<file path="src/rtl/vga_fb_pkg.sv">
// Shared geometry, widths and state encodings for the framebuffer arbiter.
// The framebuffer is 64x48 cells, each cell covering 10x10 screen pixels.
package vga_fb_pkg;

    localparam int FB_COLS  = 64;
    localparam int FB_ROWS  = 48;
    localparam int FB_DEPTH = FB_COLS * FB_ROWS;
    localparam int CELL_PX  = 10;
    localparam int ADDR_W   = 12;
    localparam int DATA_W   = 3;
    localparam int STALL_W  = 16;

    typedef enum logic [1:0] {
        IDLE  = 2'd0,
        CLEAR = 2'd1,
        DONE  = 2'd2
    } clr_state_e;

    typedef enum logic [1:0] {
        OWN_NONE = 2'd0,
        OWN_DISP = 2'd1,
        OWN_CLR  = 2'd2,
        OWN_WR   = 2'd3
    } owner_e;

endpackage

</file>
<file path="src/rtl/vga_fb_clear_seq.sv">
// Clear engine: sweeps every framebuffer cell with a latched colour, advancing
// only on cycles where the arbiter hands it the RAM slot.
module vga_fb_clear_seq #(
    parameter int ADDR_W   = 12,
    parameter int DATA_W   = 3,
    parameter int FB_DEPTH = 3072
) (
    input  logic              clk25MHz,
    input  logic              resetn,
    input  logic              slot_granted,
    input  logic              clear_start,
    input  logic [DATA_W-1:0] clear_color,
    output logic              busy,
    output logic              done,
    output logic [ADDR_W-1:0] clr_addr,
    output logic [DATA_W-1:0] clr_data
);
    import vga_fb_pkg::*;

    localparam logic [ADDR_W-1:0] LAST_ADDR = ADDR_W'(FB_DEPTH - 1);

    clr_state_e        state;
    clr_state_e        state_nxt;
    logic [ADDR_W-1:0] ptr;
    logic [DATA_W-1:0] color;
    logic              wrote;

    assign wrote = (state == CLEAR) && slot_granted;

    always_ff @(posedge clk25MHz or negedge resetn) begin
        if (!resetn) state <= IDLE;
        else         state <= state_nxt;
    end

    always_comb begin
        state_nxt = state;
        unique case (state)
            IDLE:    if (clear_start) state_nxt = CLEAR;
            CLEAR:   if (wrote && ptr == LAST_ADDR) state_nxt = DONE;
            DONE:    state_nxt = IDLE;
            default: state_nxt = IDLE;
        endcase
    end

    always_comb begin
        busy = (state == CLEAR);
        done = (state == DONE);
    end

    // Colour is only latched from IDLE, so restarts during a sweep are ignored.
    always_ff @(posedge clk25MHz or negedge resetn) begin
        if (!resetn) begin
            ptr   <= '0;
            color <= '0;
        end else if (state == IDLE && clear_start) begin
            ptr   <= '0;
            color <= clear_color;
        end else if (wrote) begin
            ptr   <= ptr + ADDR_W'(1);
        end
    end

    assign clr_addr = ptr;
    assign clr_data = color;

endmodule

</file>
<file path="src/rtl/vga_fb_arbiter.sv">
// Single-port framebuffer arbiter: scan-out reads win every cycle they ask,
// then the clear engine, then the draw writer via a combinational grant.
module vga_fb_arbiter #(
    parameter int ADDR_W   = 12,
    parameter int DATA_W   = 3,
    parameter int FB_DEPTH = 3072,
    parameter int STALL_W  = 16
) (
    input  logic               clk25MHz,
    input  logic               resetn,
    input  logic               disp_req,
    input  logic [ADDR_W-1:0]  disp_addr,
    output logic               disp_valid,
    output logic [DATA_W-1:0]  disp_data,
    input  logic               wr_req,
    input  logic [ADDR_W-1:0]  wr_addr,
    input  logic [DATA_W-1:0]  wr_data,
    output logic               wr_gnt,
    input  logic               clear_start,
    input  logic [DATA_W-1:0]  clear_color,
    output logic               clear_busy,
    output logic               clear_done,
    output logic [STALL_W-1:0] wr_stall_cnt,
    output logic [ADDR_W-1:0]  ram_addr,
    output logic               ram_we,
    output logic [DATA_W-1:0]  ram_wdata,
    input  logic [DATA_W-1:0]  ram_rdata
);
    import vga_fb_pkg::*;

    owner_e            owner;
    logic              clr_busy;
    logic              clr_done;
    logic [ADDR_W-1:0] clr_addr;
    logic [DATA_W-1:0] clr_data;
    logic [2:1]        vld_pipe;

    vga_fb_clear_seq #(
        .ADDR_W   (ADDR_W),
        .DATA_W   (DATA_W),
        .FB_DEPTH (FB_DEPTH)
    ) u_clear (
        .clk25MHz     (clk25MHz),
        .resetn       (resetn),
        .slot_granted (owner == OWN_CLR),
        .clear_start  (clear_start),
        .clear_color  (clear_color),
        .busy         (clr_busy),
        .done         (clr_done),
        .clr_addr     (clr_addr),
        .clr_data     (clr_data)
    );

    // Writer is held off for the whole CLEAR and DONE window, not just CLEAR.
    always_comb begin
        owner = OWN_NONE;
        if (resetn) begin
            if (disp_req)                            owner = OWN_DISP;
            else if (clr_busy)                       owner = OWN_CLR;
            else if (wr_req && !clr_busy && !clr_done) owner = OWN_WR;
        end
    end

    always_comb begin
        ram_addr  = '0;
        ram_we    = 1'b0;
        ram_wdata = '0;
        wr_gnt    = 1'b0;
        unique case (owner)
            OWN_DISP: ram_addr = disp_addr;
            OWN_CLR: begin
                ram_addr  = clr_addr;
                ram_we    = 1'b1;
                ram_wdata = clr_data;
            end
            OWN_WR: begin
                ram_addr  = wr_addr;
                ram_we    = 1'b1;
                ram_wdata = wr_data;
                wr_gnt    = 1'b1;
            end
            default: ;
        endcase
    end

    // Read issued in N, RAM data arrives in N+1 and is captured, pulse in N+2.
    always_ff @(posedge clk25MHz or negedge resetn) begin
        if (!resetn) begin
            vld_pipe  <= '0;
            disp_data <= '0;
        end else begin
            vld_pipe  <= {vld_pipe[1], owner == OWN_DISP};
            if (vld_pipe[1]) disp_data <= ram_rdata;
        end
    end

    assign disp_valid = vld_pipe[2];

    always_ff @(posedge clk25MHz or negedge resetn) begin
        if (!resetn)
            wr_stall_cnt <= '0;
        else if (wr_req && !wr_gnt && wr_stall_cnt != {STALL_W{1'b1}})
            wr_stall_cnt <= wr_stall_cnt + STALL_W'(1);
    end

    assign clear_busy = clr_busy;
    assign clear_done = clr_done;

endmodule
</file>
<file path="config.mk">
export PLATFORM = ihp-sg13g2
export DESIGN_NAME = vga_fb_arbiter
export DESIGN_NICKNAME = d
export VERILOG_FILES = /design/src/rtl/vga_fb_pkg.sv /design/src/rtl/vga_fb_clear_seq.sv /design/src/rtl/vga_fb_arbiter.sv
export SDC_FILE = /design/constraint.sdc
export NUM_CORES = 1
export LEC_CHECK = 0
export ABC_AREA = 1
export CORE_MARGIN = 25
export CORE_UTILIZATION = 38
export DETAILED_ROUTE_END_ITERATION = 16
export DONT_BUFFER_PORTS = 1
export HOLD_SLACK_MARGIN = 0.15
export PLACE_DENSITY_LB_ADDON = 0.08
export SLEW_MARGIN = 20
export SYNTH_ARGS = -nofsm -noshare
export SYNTH_HDL_FRONTEND = slang
export SYNTH_SLANG_ARGS = --single-unit
</file>
<file path="constraint.sdc">
create_clock -name clk25MHz -period 4.22 [get_ports clk25MHz]
set_input_delay 0 -clock clk25MHz [delete_from_list [all_inputs] [get_ports clk25MHz]]
set_output_delay 0 -clock clk25MHz [all_outputs]
set_load 0.1 [all_outputs]
</file>
-- Word level (Yosys, flattened, before mapping)
Cells that the tools add are included.
- register bits: 38
- input port bits: 38
- output and inout bits: 39
- equality and inequality tests: 9
- reductions and logical operators: 14
- multiplexer cells: 13
- add/sub/neg operators: 2
- operator list (operator ; count):
    12-bit case mux with 3 select lines ; 1
    12-bit two-way mux ; 2
    16-bit by 1-bit adder with 16-bit output, second input constant ; 1
    16-bit != test, second input constant ; 1
    12-bit by 1-bit adder with 12-bit output, second input constant ; 1
    12-bit == test, second input constant ; 1
    2-bit two-way mux ; 6
    1-bit logical AND ; 7
    2-bit == test, second input constant ; 3
    3-bit case mux with 2 select lines ; 1
    2-bit by 1-bit == test with 1-bit output, second input constant ; 2
    2-bit case mux with 2 select lines ; 1
    1-bit zero test ; 3
    2-bit zero test ; 1
    1-bit two-way mux ; 2
    2-bit by 1-bit != test with 1-bit output, second input constant ; 1
    2-bit != test, second input constant ; 1
    2-bit AND reduction ; 1
    2-bit nonzero test ; 1
    2-bit OR reduction ; 1

-- Depth between registers and ports, before layout
Gate-level depths: netlist (run 1).
- depth in word-level cells: 13
- mapped depth: 12

-- Modules after synthesis
From an unflattened synthesis (run 1), not the netlist that was laid out.
- cells, all modules: 258
- area, all modules: 3855.1 µm²
- modules (own cells, without submodules) (module ; area an instance (µm²) ; instances ; cells each):
    vga_fb_arbiter ; 2443.5 ; 1 ; 174
    vga_fb_clear_seq ; 1411.6 ; 1 ; 84

-- Least setup slack after synthesis (run 1)
Ideal clock, no wire load.
- path kind: flip-flop to output port
- start: reg u_clear.state[0]
- end: out ram_addr[10]
- cell stages (with the launch flop): 8
- path buffers: 0
- setup slack: 2111 ps
- data arrival time: 2109 ps
- cell sequence: dfrbpq_1 inv_1 nor2_1 nor2_1 nand2_1 inv_1 nand2_1 nand3_1
- cells in the longest elaborated chain, start to end: 10
- elaborated cells on any way between the ends: 14
- classes of those cells: eq/ne (5); mux (5); reduce/logical (4)
- RTL lines (what ; line ; text):
    from (decl) ; vga_fb_clear_seq.sv:22 ; clr_state_e state;
    from (signal assigned) ; vga_fb_clear_seq.sv:32 ; else state <= state_nxt;
    2-bit by 1-bit == test with 1-bit output (*) ; vga_fb_clear_seq.sv:46 ; busy = (state == CLEAR);
    via clear_busy ; vga_fb_arbiter.sv:21 ; output logic clear_busy,
    1-bit zero test ; vga_fb_arbiter.sv:60 ; else if (wr_req && !clr_busy && !clr_done) owner = OWN_WR;
    1-bit logical AND (2 in series) ; vga_fb_arbiter.sv:60 ;
    2-bit two-way mux ; vga_fb_arbiter.sv:60 ;
    2-bit two-way mux (*) ; vga_fb_arbiter.sv:59 ; else if (clr_busy) owner = OWN_CLR;
    2-bit two-way mux (*) ; vga_fb_arbiter.sv:58 ; if (disp_req) owner = OWN_DISP;
    2-bit two-way mux (*) ; vga_fb_arbiter.sv:57 ; if (resetn) begin
    2-bit == test / 2-bit by 1-bit == test with 1-bit output (equally long branches) ; vga_fb_arbiter.sv:69 ; unique case (owner)
    12-bit case mux with 3 select lines (*) ; vga_fb_arbiter.sv:69 ;
    to (decl) ; vga_fb_arbiter.sv:24 ; output logic [ADDR_W-1:0] ram_addr,
Mark *: on every way through the listed nets, which the timed path passes. The rest lies on a longest branch.

-- Worst setup path after layout (run 1)
- start: reg wr_stall_cnt[0]
- end: reg wr_stall_cnt[2]
- cells in the longest elaborated chain, start to end: 2
- elaborated cells on any way between the ends: 3
- classes of those cells: add/sub (1); eq/ne (1); reduce/logical (1)
- RTL lines (what ; line ; text):
    from (decl) ; vga_fb_arbiter.sv:23 ; output logic [STALL_W-1:0] wr_stall_cnt,
    from (signal assigned) ; vga_fb_arbiter.sv:103 ; wr_stall_cnt <= wr_stall_cnt + STALL_W'(1);
    parallel branches: the longest is 2 deep, another holds 16-bit by 1-bit adder with 16-bit output ; - ;
Parallel ways; which one is timed is not known.
A chain may end at the register's enable or synchronous reset.

==> impl_metrics.yaml, run 1 <==
clock_tree:
  cts_resized: 0
  clk_pin_slew_ns: 0.04
  max-clock-path-buffers: 2
  clock_tree.root_cell: "buf_4"
  numClockSinks: 38
  cts_setup_buffers: 0
  clock_latency_ns: 0.23
  hold_buffers: 14
  cts_tree: "built"
  htree_levels: 3
  cts_buffers: 9
worst_setup_path:
  required_ns: 4.34
  cp.arrival_ns: 2.57
  max_stage_delay_ns: 0.51
  cp_slowest_cell: "dfrbpq_1"
  crit_family: "simple AND/OR/NAND/NOR gates"
  critPathKind: "flip-flop to flip-flop"
  critical_path.max_fanout: 7
  end_kind: "flip-flop"
  crit_top_cell: "nor3_2"
  cp-start-kind: "flip-flop"
  crit_buf_inv: 1
  path_cells: "nand2_2, nor3_2, nand4_1, nor3_2, nand3_1, nor3_2, nand3_1, nand2_2, buf_1, nand2_1, nand2_1"
timing:
  setup_viol: 0
  drv_fanout: 0
  hold_slack_ns: 0.2179
  final.setup.tns_ns: 0
  post-route-period-util_pct: 58.06
  rsz0062_at_grt: "false"
  finalHoldViolCount: 0
  slew_headroom_pct: 58.08
  tightest_slew_ns: 1.051
  final-max-slew-violation-count: 0
  clock.fmax_mhz: 408.1
  period_needed_ns: 2.450
  skew_ns: 0.004273
die:
  core_region_area_um2: 9812
  boundaryPins: 77
  die_h_um: 150.4
  start_util_pct: 39.07
  die_w_um: 150.4
  die_area_um2: 22630
  std_cell_rows: 26
  num_tap_cells: 0
synth:
  syn_area_um2: 3834
  synthCells: 261
  syn_avg_cell_area_um2: 14.69
  synth-seq-cells: 38
  syn-num-nets: 299
  synth-seq-area-share_pct: 48.56
  synth_warnings: 1
  synth_cell_type_count: 23
finish:
  stdcell_count: 296
  area_growth_pct: 10.74
  drive_above_1_share_pct: 11.82
  fillCellCount: 636
  nets: 334
  n_antenna_cell: 0
drt:
  drtIter0Drc: 68
  drc: 0
  wl_um: 8618
  vias: 1725
  vias_per_cell: 5.828
  postRouteAntennaNets: 0
  wl_per_cell_um: 29.11
  drtPass1Iterations: 4
pwr:
  switching_power_mw: 0.2855
  p_leak_nw: 362.2
  irDropWorstVdd_mv: 1.594
  p_per_area_nw_per_um2: 226.3
  power_frac_comb_pct: 14.0
  internal-power_mw: 0.6748
  seqPwrFrac_pct: 69.0
  swShare_pct: 29.72
  p_clk_share_pct: 16.9
grt:
  gr-usage-metal2_pct: 12.62
  grt_max_degree: 39
  antenna_found_initial: 0
  grt_pass1_vias: 1823
  grtUsagemetal4_pct: 0
  grt_first_pass_wirelength_um: 12520
  overflow: 0
  busiest_layer: "Metal2"
  grt_usage_pct: 5.238
  metal3_usage_pct: 8.759
outcome:
  outcome: "complete, no violations"
placed_design:
  dp.cells: 264
  place_congestion: 0.4984
  dp_hpwl_um: 6482
  io_buffers: 0
min_path:
  hold_class: "input pin to flip-flop"
flow_run:
  cap_violations: 0
-- worst paths after layout --
kind / start / to / slack, ns / depth (start not counted)
max: wr_stall_cnt[0]$_DFFE_PN0P_ / wr_stall_cnt[2]$_DFFE_PN0P_ / 1.77 / 11
min reg2reg: vld_pipe[1]$_DFF_PN0_ / vld_pipe[2]$_DFF_PN0_ / 0.26 / 0
max in group asynchronous: resetn / wr_stall_cnt[13]$_DFFE_PN0P_ / 3.26 / 4
min: resetn / u_clear.state[1]$_DFFE_PN0P_ / 0.22 / 6
min in group asynchronous: resetn / u_clear.clr_addr[9]$_DFFE_PN0P_ / 0.38 / 2
max reg2reg: wr_stall_cnt[0]$_DFFE_PN0P_ / wr_stall_cnt[2]$_DFFE_PN0P_ / 1.77 / 11
-- through the flow --
step | cell area (µm²) | util [%] | worst slack [ns] | power [mW]
after detailed placement | 3825 | 38.98 | 1.745 | 0.7933
after global routing | 4246 | 43.27 | 1.511 | 1.001
after floorplan | 3834 | - | 2.111 | 0.7662
after CTS | 4195 | 42.75 | 1.736 | 0.9675
final | 4246 | 43.27 | 1.770 | 0.9607
after global placement | 3825 | 38.98 | 1.822 | 0.7945
-- tightest hold or removal path, cell delays in order --
cell and delay [ns]:
nand2b_1 0.06, nor2_1 0.12, nand2_1 0.07, nor3_1 0.08, inv_1 0.04, nor3_1 0.05
-- layer usage --
metal	share of wire, %	vias up	routed length [µm]
Metal1	-	942	-
Metal2	54	771	4625
Metal5	0	-	0
Metal4	0.63	0	54
Metal3	46	12	3939
-- cell usage after synthesis --
master | instances | area (µm²)
inv_1 | 37 | 201.4
nand2_1 | 33 | 239.5
o21ai_1 | 16 | 145.2
nand2b_1 | 1 | 9.072
xnor2_1 | 4 | 58.06
nor3_2 | 3 | 48.99
buf_8 | 1 | 23.59
and2_1 | 1 | 9.072
nand3_1 | 24 | 217.7
buf_4 | 2 | 29.03
buf_1 | 6 | 43.55
a22oi_1 | 7 | 75.94
and3_1 | 2 | 25.40
nor3_1 | 13 | 117.9
nor2_1 | 27 | 196.0
nand4_1 | 1 | 10.89
dfrbpq_1 | 38 | 1862
nor2_2 | 1 | 10.89
mux2_1 | 6 | 108.9
xor2_1 | 3 | 43.55
a21oi_1 | 6 | 54.43
nor2b_1 | 7 | 63.50
nand2_2 | 22 | 239.5
-- power by group through the flow --
stage	registers, mW	clock network (mW)	logic [mW]
floorplan	0.656	0	0.110
global placement	0.672	0	0.122
detailed placement	0.671	0	0.122
CTS	0.666	0.167	0.134
global route	0.670	0.183	0.148
finish	0.663	0.163	0.135
-- final cells by class --
| cell class | count | area (µm²) | share of cell area, % |
|---|---|---|---|
| flip-flops and latches | 38 | 1862 | 43.85 |
| multi-input cells | 177 | 1675 | 39.44 |
| repair buffers | 33 | 366.5 | 8.632 |
| inverters | 37 | 201.4 | 4.744 |
| clock buffers | 9 | 130.6 | 3.077 |
| clock inverters | 2 | 10.89 | 0.2564 |
-- cell families (layout without fill, tap and decap cells) --
kind of cell | Yosys count | in the layout | synth area share [%]
DFF | 38 | 38 | 48.56
and+or+nand+nor | 135 | 135 | 31.00
buffers and inverters | 46 | 81 | 7.762
AOI/OAI and AO/OA | 29 | 29 | 7.187
muxes | 6 | 6 | 2.840
xor gates and xnor gates | 7 | 7 | 2.650
-- layout by cell type (no fill, tap or decap), drive strengths merged --
cell type     n
nand2        55
inv          39
dfrbpq       38
nor2         28
buf          28
nand3        24
o21ai        16
nor3         16
dlygate4sd3  14
a22oi         7
nor2b         7
a21oi         6
mux2          6
xnor2         4
xor2          3
and3          2
nand2b        1
nand4         1
and2          1
-- flip-flops by register name (all words and copies together) (netlist names) --
register / cells
wr_stall_cnt: 16
u_clear.state: 2
u_clear.clr_addr: 12
disp_data: 3
vld_pipe: 2
u_clear.clr_data: 3
Power figures use the tool's default switching activity.
==> run 2, diff against run 1 <==
clock period = 2 ns   (was 4.22 ns; I/O delays follow)
==> run 2 against run 1 <==
Global-route usage down 0.054 points. Cell area up 9.6%. Worst hold slack worse by 0.013 ns. Routed wire length up 0.42%. Combinational power rose to 3.6 times the previous value. Via count up 8.7%. Final cell count up 14%. Sequential power up 87%. Critical path depth down 3. Register-to-register slack worse by 1.5 ns. Critical endpoint is now ram_wdata[0]. Largest cell class unchanged.
==> impl_metrics.yaml, run 2 (same netlist as run 1, synthesis figures left out) <==
outcome:
  outcome: "complete, no violations"
grt:
  grt_pass1_vias: 1973
  grt_first_pass_wirelength_um: 12700
  grtUsagemetal4_pct: 0
  antenna_found_initial: 0
  grt_max_degree: 39
  metal3_usage_pct: 8.934
  busiest_layer: "Metal2"
  grt_usage_pct: 5.184
  overflow: 0
  gr-usage-metal2_pct: 12.14
finish:
  stdcell_count: 336
  n_antenna_cell: 0
  largest_reg_flops: 16
  layout_common_cells: "buf_1, inv_1, dfrbpq_1, nand2_1, nor2_1"
  fillCellCount: 607
  area_growth_pct: 21.39
  largest-register: "wr_stall_cnt"
  layout_commonest_cell: "buf_1"
  drive_above_1_share_pct: 14.88
  nets: 369
worst_setup_path:
  critPathKind: "input pin to output port"
  cp.arrival_ns: 1.85
  r2r_cells: 12
  r2r-start: "wr_stall_cnt[1]$_DFFE_PN0P_"
  critical_path.max_fanout: 7
  r2r_end: "wr_stall_cnt[9]$_DFFE_PN0P_"
  required_ns: 2.00
  cp-start-kind: "input pin"
  r2r_setup_slack_ns: 0.22
  end_kind: "output port"
pwr:
  p_per_area_nw_per_um2: 451.1
  power.total_mw: 2.100
  p_leak_nw: 343.8
  irDropWorstVdd_mv: 2.995
timing:
  tightest_slew_ns: 0.5316
  drv_fanout: 0
  post-route-period-util_pct: 92.55
  final-max-slew-violation-count: 0
  clock.fmax_mhz: 540.3
  final.setup.tns_ns: 0
  finalHoldViolCount: 0
  skew_ns: 0.005655
  setup_viol: 0
  slew_headroom_pct: 78.80
  rsz0062_at_grt: "false"
  period_needed_ns: 1.851
die:
  num_tap_cells: 0
  boundaryPins: 77
  die_h_um: 150.4
  die_area_um2: 22630
  std_cell_rows: 26
  die_w_um: 150.4
  start_util_pct: 39.07
  core_region_area_um2: 9812
clock_tree:
  cts_buffers: 9
  htree_levels: 3
  cts_tree: "built"
  max-clock-path-buffers: 2
  clock_tree.root_cell: "buf_4"
  numClockSinks: 38
  clock_latency_ns: 0.22
drt:
  wl_per_cell_um: 25.76
  postRouteAntennaNets: 0
  wl_um: 8654
  drtIter0Drc: 67
  drtPass1Iterations: 4
  vias_per_cell: 5.580
  drc: 0
  vias: 1875
placed_design:
  io_buffers: 0
  dp_hpwl_um: 6584
  dp.cells: 298
  place_congestion: 0.5428
flow_run:
  cap_violations: 0
min_path:
  hold_end: "ram_addr[10]"
  min_delay_path_depth: 3
  hold_start: "disp_addr[10]"
  hold_class: "input pin to output port"
run 2: worst max path at each step:
| stage | slack (ns) | startpoint | cells after the start | end |
|---|---|---|---|---|
| after floorplan | 0.005 | wr_stall_cnt[2]$_DFFE_PN0P_ | 12 | wr_stall_cnt[4]$_DFFE_PN0P_ |
| after global placement | 0.25 | wr_stall_cnt[1]$_DFFE_PN0P_ | 11 | wr_stall_cnt[10]$_DFFE_PN0P_ |
| after detailed placement | 0.18 | wr_stall_cnt[1]$_DFFE_PN0P_ | 11 | wr_stall_cnt[9]$_DFFE_PN0P_ |
| after CTS | 0.13 | disp_req | 8 | ram_wdata[1] |
| after global routing | 0.007 | disp_req | 8 | ram_addr[2] |
| final | 0.15 | disp_req | 8 | ram_wdata[0] |
run 2: per-layer routing:
metal   routed length [µm]  vias to the layer above
Metal1                   -                     1017
Metal2                4591                      848
Metal3                4048                       10
Metal4                  15                        0
Metal5                   0                        -
run 2: worst max-delay path: stages:
cell           delay, ns
dlygate4sd3_1       0.38
nand2b_1            0.11
dlygate4sd3_1       0.39
nor2_1              0.23
buf_1               0.21
nand2_1             0.09
o21ai_1             0.05
buf_1               0.38
run 2: metrics by stage:
step	hold WS, ns	utilization [%]	area, µm²	setup WS [ns]
floorplan	0.09701	-	3845	0.004755
global placement	0.1222	42.49	4169	0.2476
detailed placement	0.1307	42.49	4169	0.1757
CTS	0.2062	46.80	4592	0.1345
global route	0.2226	47.43	4654	0.006934
finish	0.2046	47.43	4654	0.1491
run 2: area by class of cell:
type                            instances  area, µm²  share of cell area [%]
Clock buffer                           14      166.9                   3.587
Inverter                               37      201.4                   4.327
Timing Repair Buffer                   68      727.6                   15.63
Sequential cell                        38       1865                   40.08
Clock inverter                          2      10.89                  0.2339
Multi-Input combinational cell        177       1682                   36.14
run 2: timing repair:
item | CTS | global route
setup endpoints to repair | 0 | 10
gates resized for setup | 0 | 2
hold endpoints to repair | 54 | 0
hold buffers | 15 | 0
setup buffers | 0 | 1
run 2: power breakdown:
| group | internal [mW] | switching (mW) |
|---|---|---|
| combinational | 0.126 | 0.354 |
| clock | 0.196 | 0.180 |
| sequential | 1.16 | 0.0836 |
==> run 3, diff against run 2 <==
ABC_CLOCK_PERIOD_IN_PS = 2000   (was unset)
CELL_PAD_IN_SITES_DETAIL_PLACEMENT = 1   (was unset)
CELL_PAD_IN_SITES_GLOBAL_PLACEMENT = 1   (was unset)
SLEW_MARGIN = 25   (was 20)
==> run 3 against run 2 <==
Register-to-register slack lost 0.06 ns. Sequential cell count is the same. Setup slack improved by 0.016 ns. Clock power grew 3%. Maximum frequency increased by 0.84%. Global-route usage increased by 0.34 points. Utilization unchanged. Cell area unchanged. Critical path type is now flip-flop to flip-flop. Via count decreased by 2.3%. Power increased by 0.82%. Sequential power barely moved.
==> impl_metrics.yaml, run 3 (same netlist as run 1, synthesis figures left out) <==
worst_setup_path:
  critical_path.max_fanout: 8
  r2r_cells: 11
  critPathKind: "flip-flop to flip-flop"
  r2r_setup_slack_ns: 0.16
  r2r_end: "wr_stall_cnt[8]$_DFFE_PN0P_"
  end_kind: "flip-flop"
  cp.arrival_ns: 1.95
  cp-start-kind: "flip-flop"
  required_ns: 2.12
  r2r-start: "wr_stall_cnt[1]$_DFFE_PN0P_"
finish:
  stdcell_count: 335
  layout_common_cells: "buf_1, inv_1, dfrbpq_1, nand2_1, nor2_1"
  fillCellCount: 708
  nets: 368
  fin_util_pct: 47.43
  drive_above_1_share_pct: 16.12
  largest_reg_flops: 16
  layout_commonest_cell: "buf_1"
  n_antenna_cell: 0
  final_area_um2: 4654
  multi_input_area_um2: 1682
  regArea_um2: 1865
  area_growth_pct: 21.39
  largest-register: "wr_stall_cnt"
min_path:
  hold_class: "input pin to flip-flop"
  hold_end: "u_clear.clr_addr[9]$_DFFE_PN0P_"
  hold_start: "resetn"
  min_delay_path_depth: 6
timing:
  slew_headroom_pct: 79.27
  skew_ns: 0.006347
  period_needed_ns: 1.835
  final.setup.tns_ns: 0
  setup_viol: 0
  clock.fmax_mhz: 544.8
  fin_ws_ns: 0.1646
  drv_fanout: 0
  finalHoldViolCount: 0
  rsz0062_at_grt: "false"
  hold_slack_ns: 0.2091
  post-route-period-util_pct: 91.77
  tightest_slew_ns: 0.5197
  final-max-slew-violation-count: 0
grt:
  grt_usage_pct: 5.522
  grt_pass1_vias: 1931
  grt_max_degree: 39
  grt_first_pass_wirelength_um: 13310
  metal3_usage_pct: 8.791
  antenna_found_initial: 0
  gr-usage-metal2_pct: 13.88
  grtUsagemetal4_pct: 0
  overflow: 0
  busiest_layer: "Metal2"
die:
  die_area_um2: 22630
  die_w_um: 150.4
  num_tap_cells: 0
  core_region_area_um2: 9812
  std_cell_rows: 26
  die_h_um: 150.4
  boundaryPins: 77
  start_util_pct: 39.07
clock_tree:
  numClockSinks: 38
  htree_levels: 3
  clock_latency_ns: 0.23
  max-clock-path-buffers: 2
  clock_tree.root_cell: "buf_4"
  cts_tree: "built"
  cts_buffers: 9
  clk_pin_slew_ns: 0.04
flow_run:
  cap_violations: 0
drt:
  metal3_length_um: 4103
  drtIter0Drc: 101
  wl_metal4_um: 15
  wl_per_cell_um: 27.77
  drtPass1Iterations: 4
  vias_per_cell: 5.466
  wirelength_metal2_um: 5184
  vias: 1831
  wl_um: 9304
  drc: 0
  postRouteAntennaNets: 0
pwr:
  irDropWorstVdd_mv: 14.39
  p_per_area_nw_per_um2: 454.9
  power.total_mw: 2.117
  p_leak_nw: 314.1
outcome:
  outcome: "complete, no violations"
placed_design:
  postPlaceCellArea_um2: 4197
  dp_hpwl_um: 6957
  dpl_worst_slack_ns: 0.08129
  io_buffers: 0
  dp.cells: 298
  place_congestion: 0.5603
[run 3: worst max-delay path, stage by stage, from the launching register on]
cell      delay, ns
dfrbpq_2       0.19
nand2_2        0.07
nor3_2         0.09
nand4_1        0.23
nor3_2         0.19
nand3_1        0.18
nor3_2         0.13
nand3_1        0.14
buf_1          0.18
buf_1          0.18
nand3_1        0.08
nand2_2        0.05
[run 3: report_power, final]
group          internal [mW]  switching [mW]  total [mW]
sequential              1.16          0.0836        1.24
combinational          0.131           0.357       0.488
clock                  0.196           0.190       0.386
total                   1.49           0.631        2.12
[run 3: area by class of cell]
class | count | area share, %
clock inverters | 2 | 0.2339
inverters | 37 | 4.327
flip-flops and latches | 38 | 40.08
repair buffers | 67 | 15.63
multi-input cells | 177 | 36.14
clock buffers | 14 | 3.587
[run 3: worst max path at each step]
stage / end / depth (start not counted) / startpoint
finish: wr_stall_cnt[8]$_DFFE_PN0P_ / 11 / wr_stall_cnt[1]$_DFFE_PN0P_
floorplan: wr_stall_cnt[4]$_DFFE_PN0P_ / 12 / wr_stall_cnt[2]$_DFFE_PN0P_
detailed placement: wr_stall_cnt[8]$_DFFE_PN0P_ / 11 / wr_stall_cnt[1]$_DFFE_PN0P_
CTS: wr_stall_cnt[8]$_DFFE_PN0P_ / 11 / wr_stall_cnt[1]$_DFFE_PN0P_
global placement: wr_stall_cnt[6]$_DFFE_PN0P_ / 11 / wr_stall_cnt[1]$_DFFE_PN0P_
global route: wr_stall_cnt[6]$_DFFE_PN0P_ / 11 / wr_stall_cnt[1]$_DFFE_PN0P_
[run 3: per-layer routing]
| layer | vias to the layer above | part of all wire, % |
|---|---|---|
| Metal4 | 0 | 0.16 |
| Metal1 | 1009 | - |
| Metal2 | 816 | 56 |
| Metal5 | - | 0 |
| Metal3 | 6 | 44 |
[run 3: timing repair]
action,CTS,global route
resized for setup,0,0
hold buffers,14,0
endpoints found under the setup margin,0,8
endpoints found under the hold margin,50,0
setup buffers,0,1
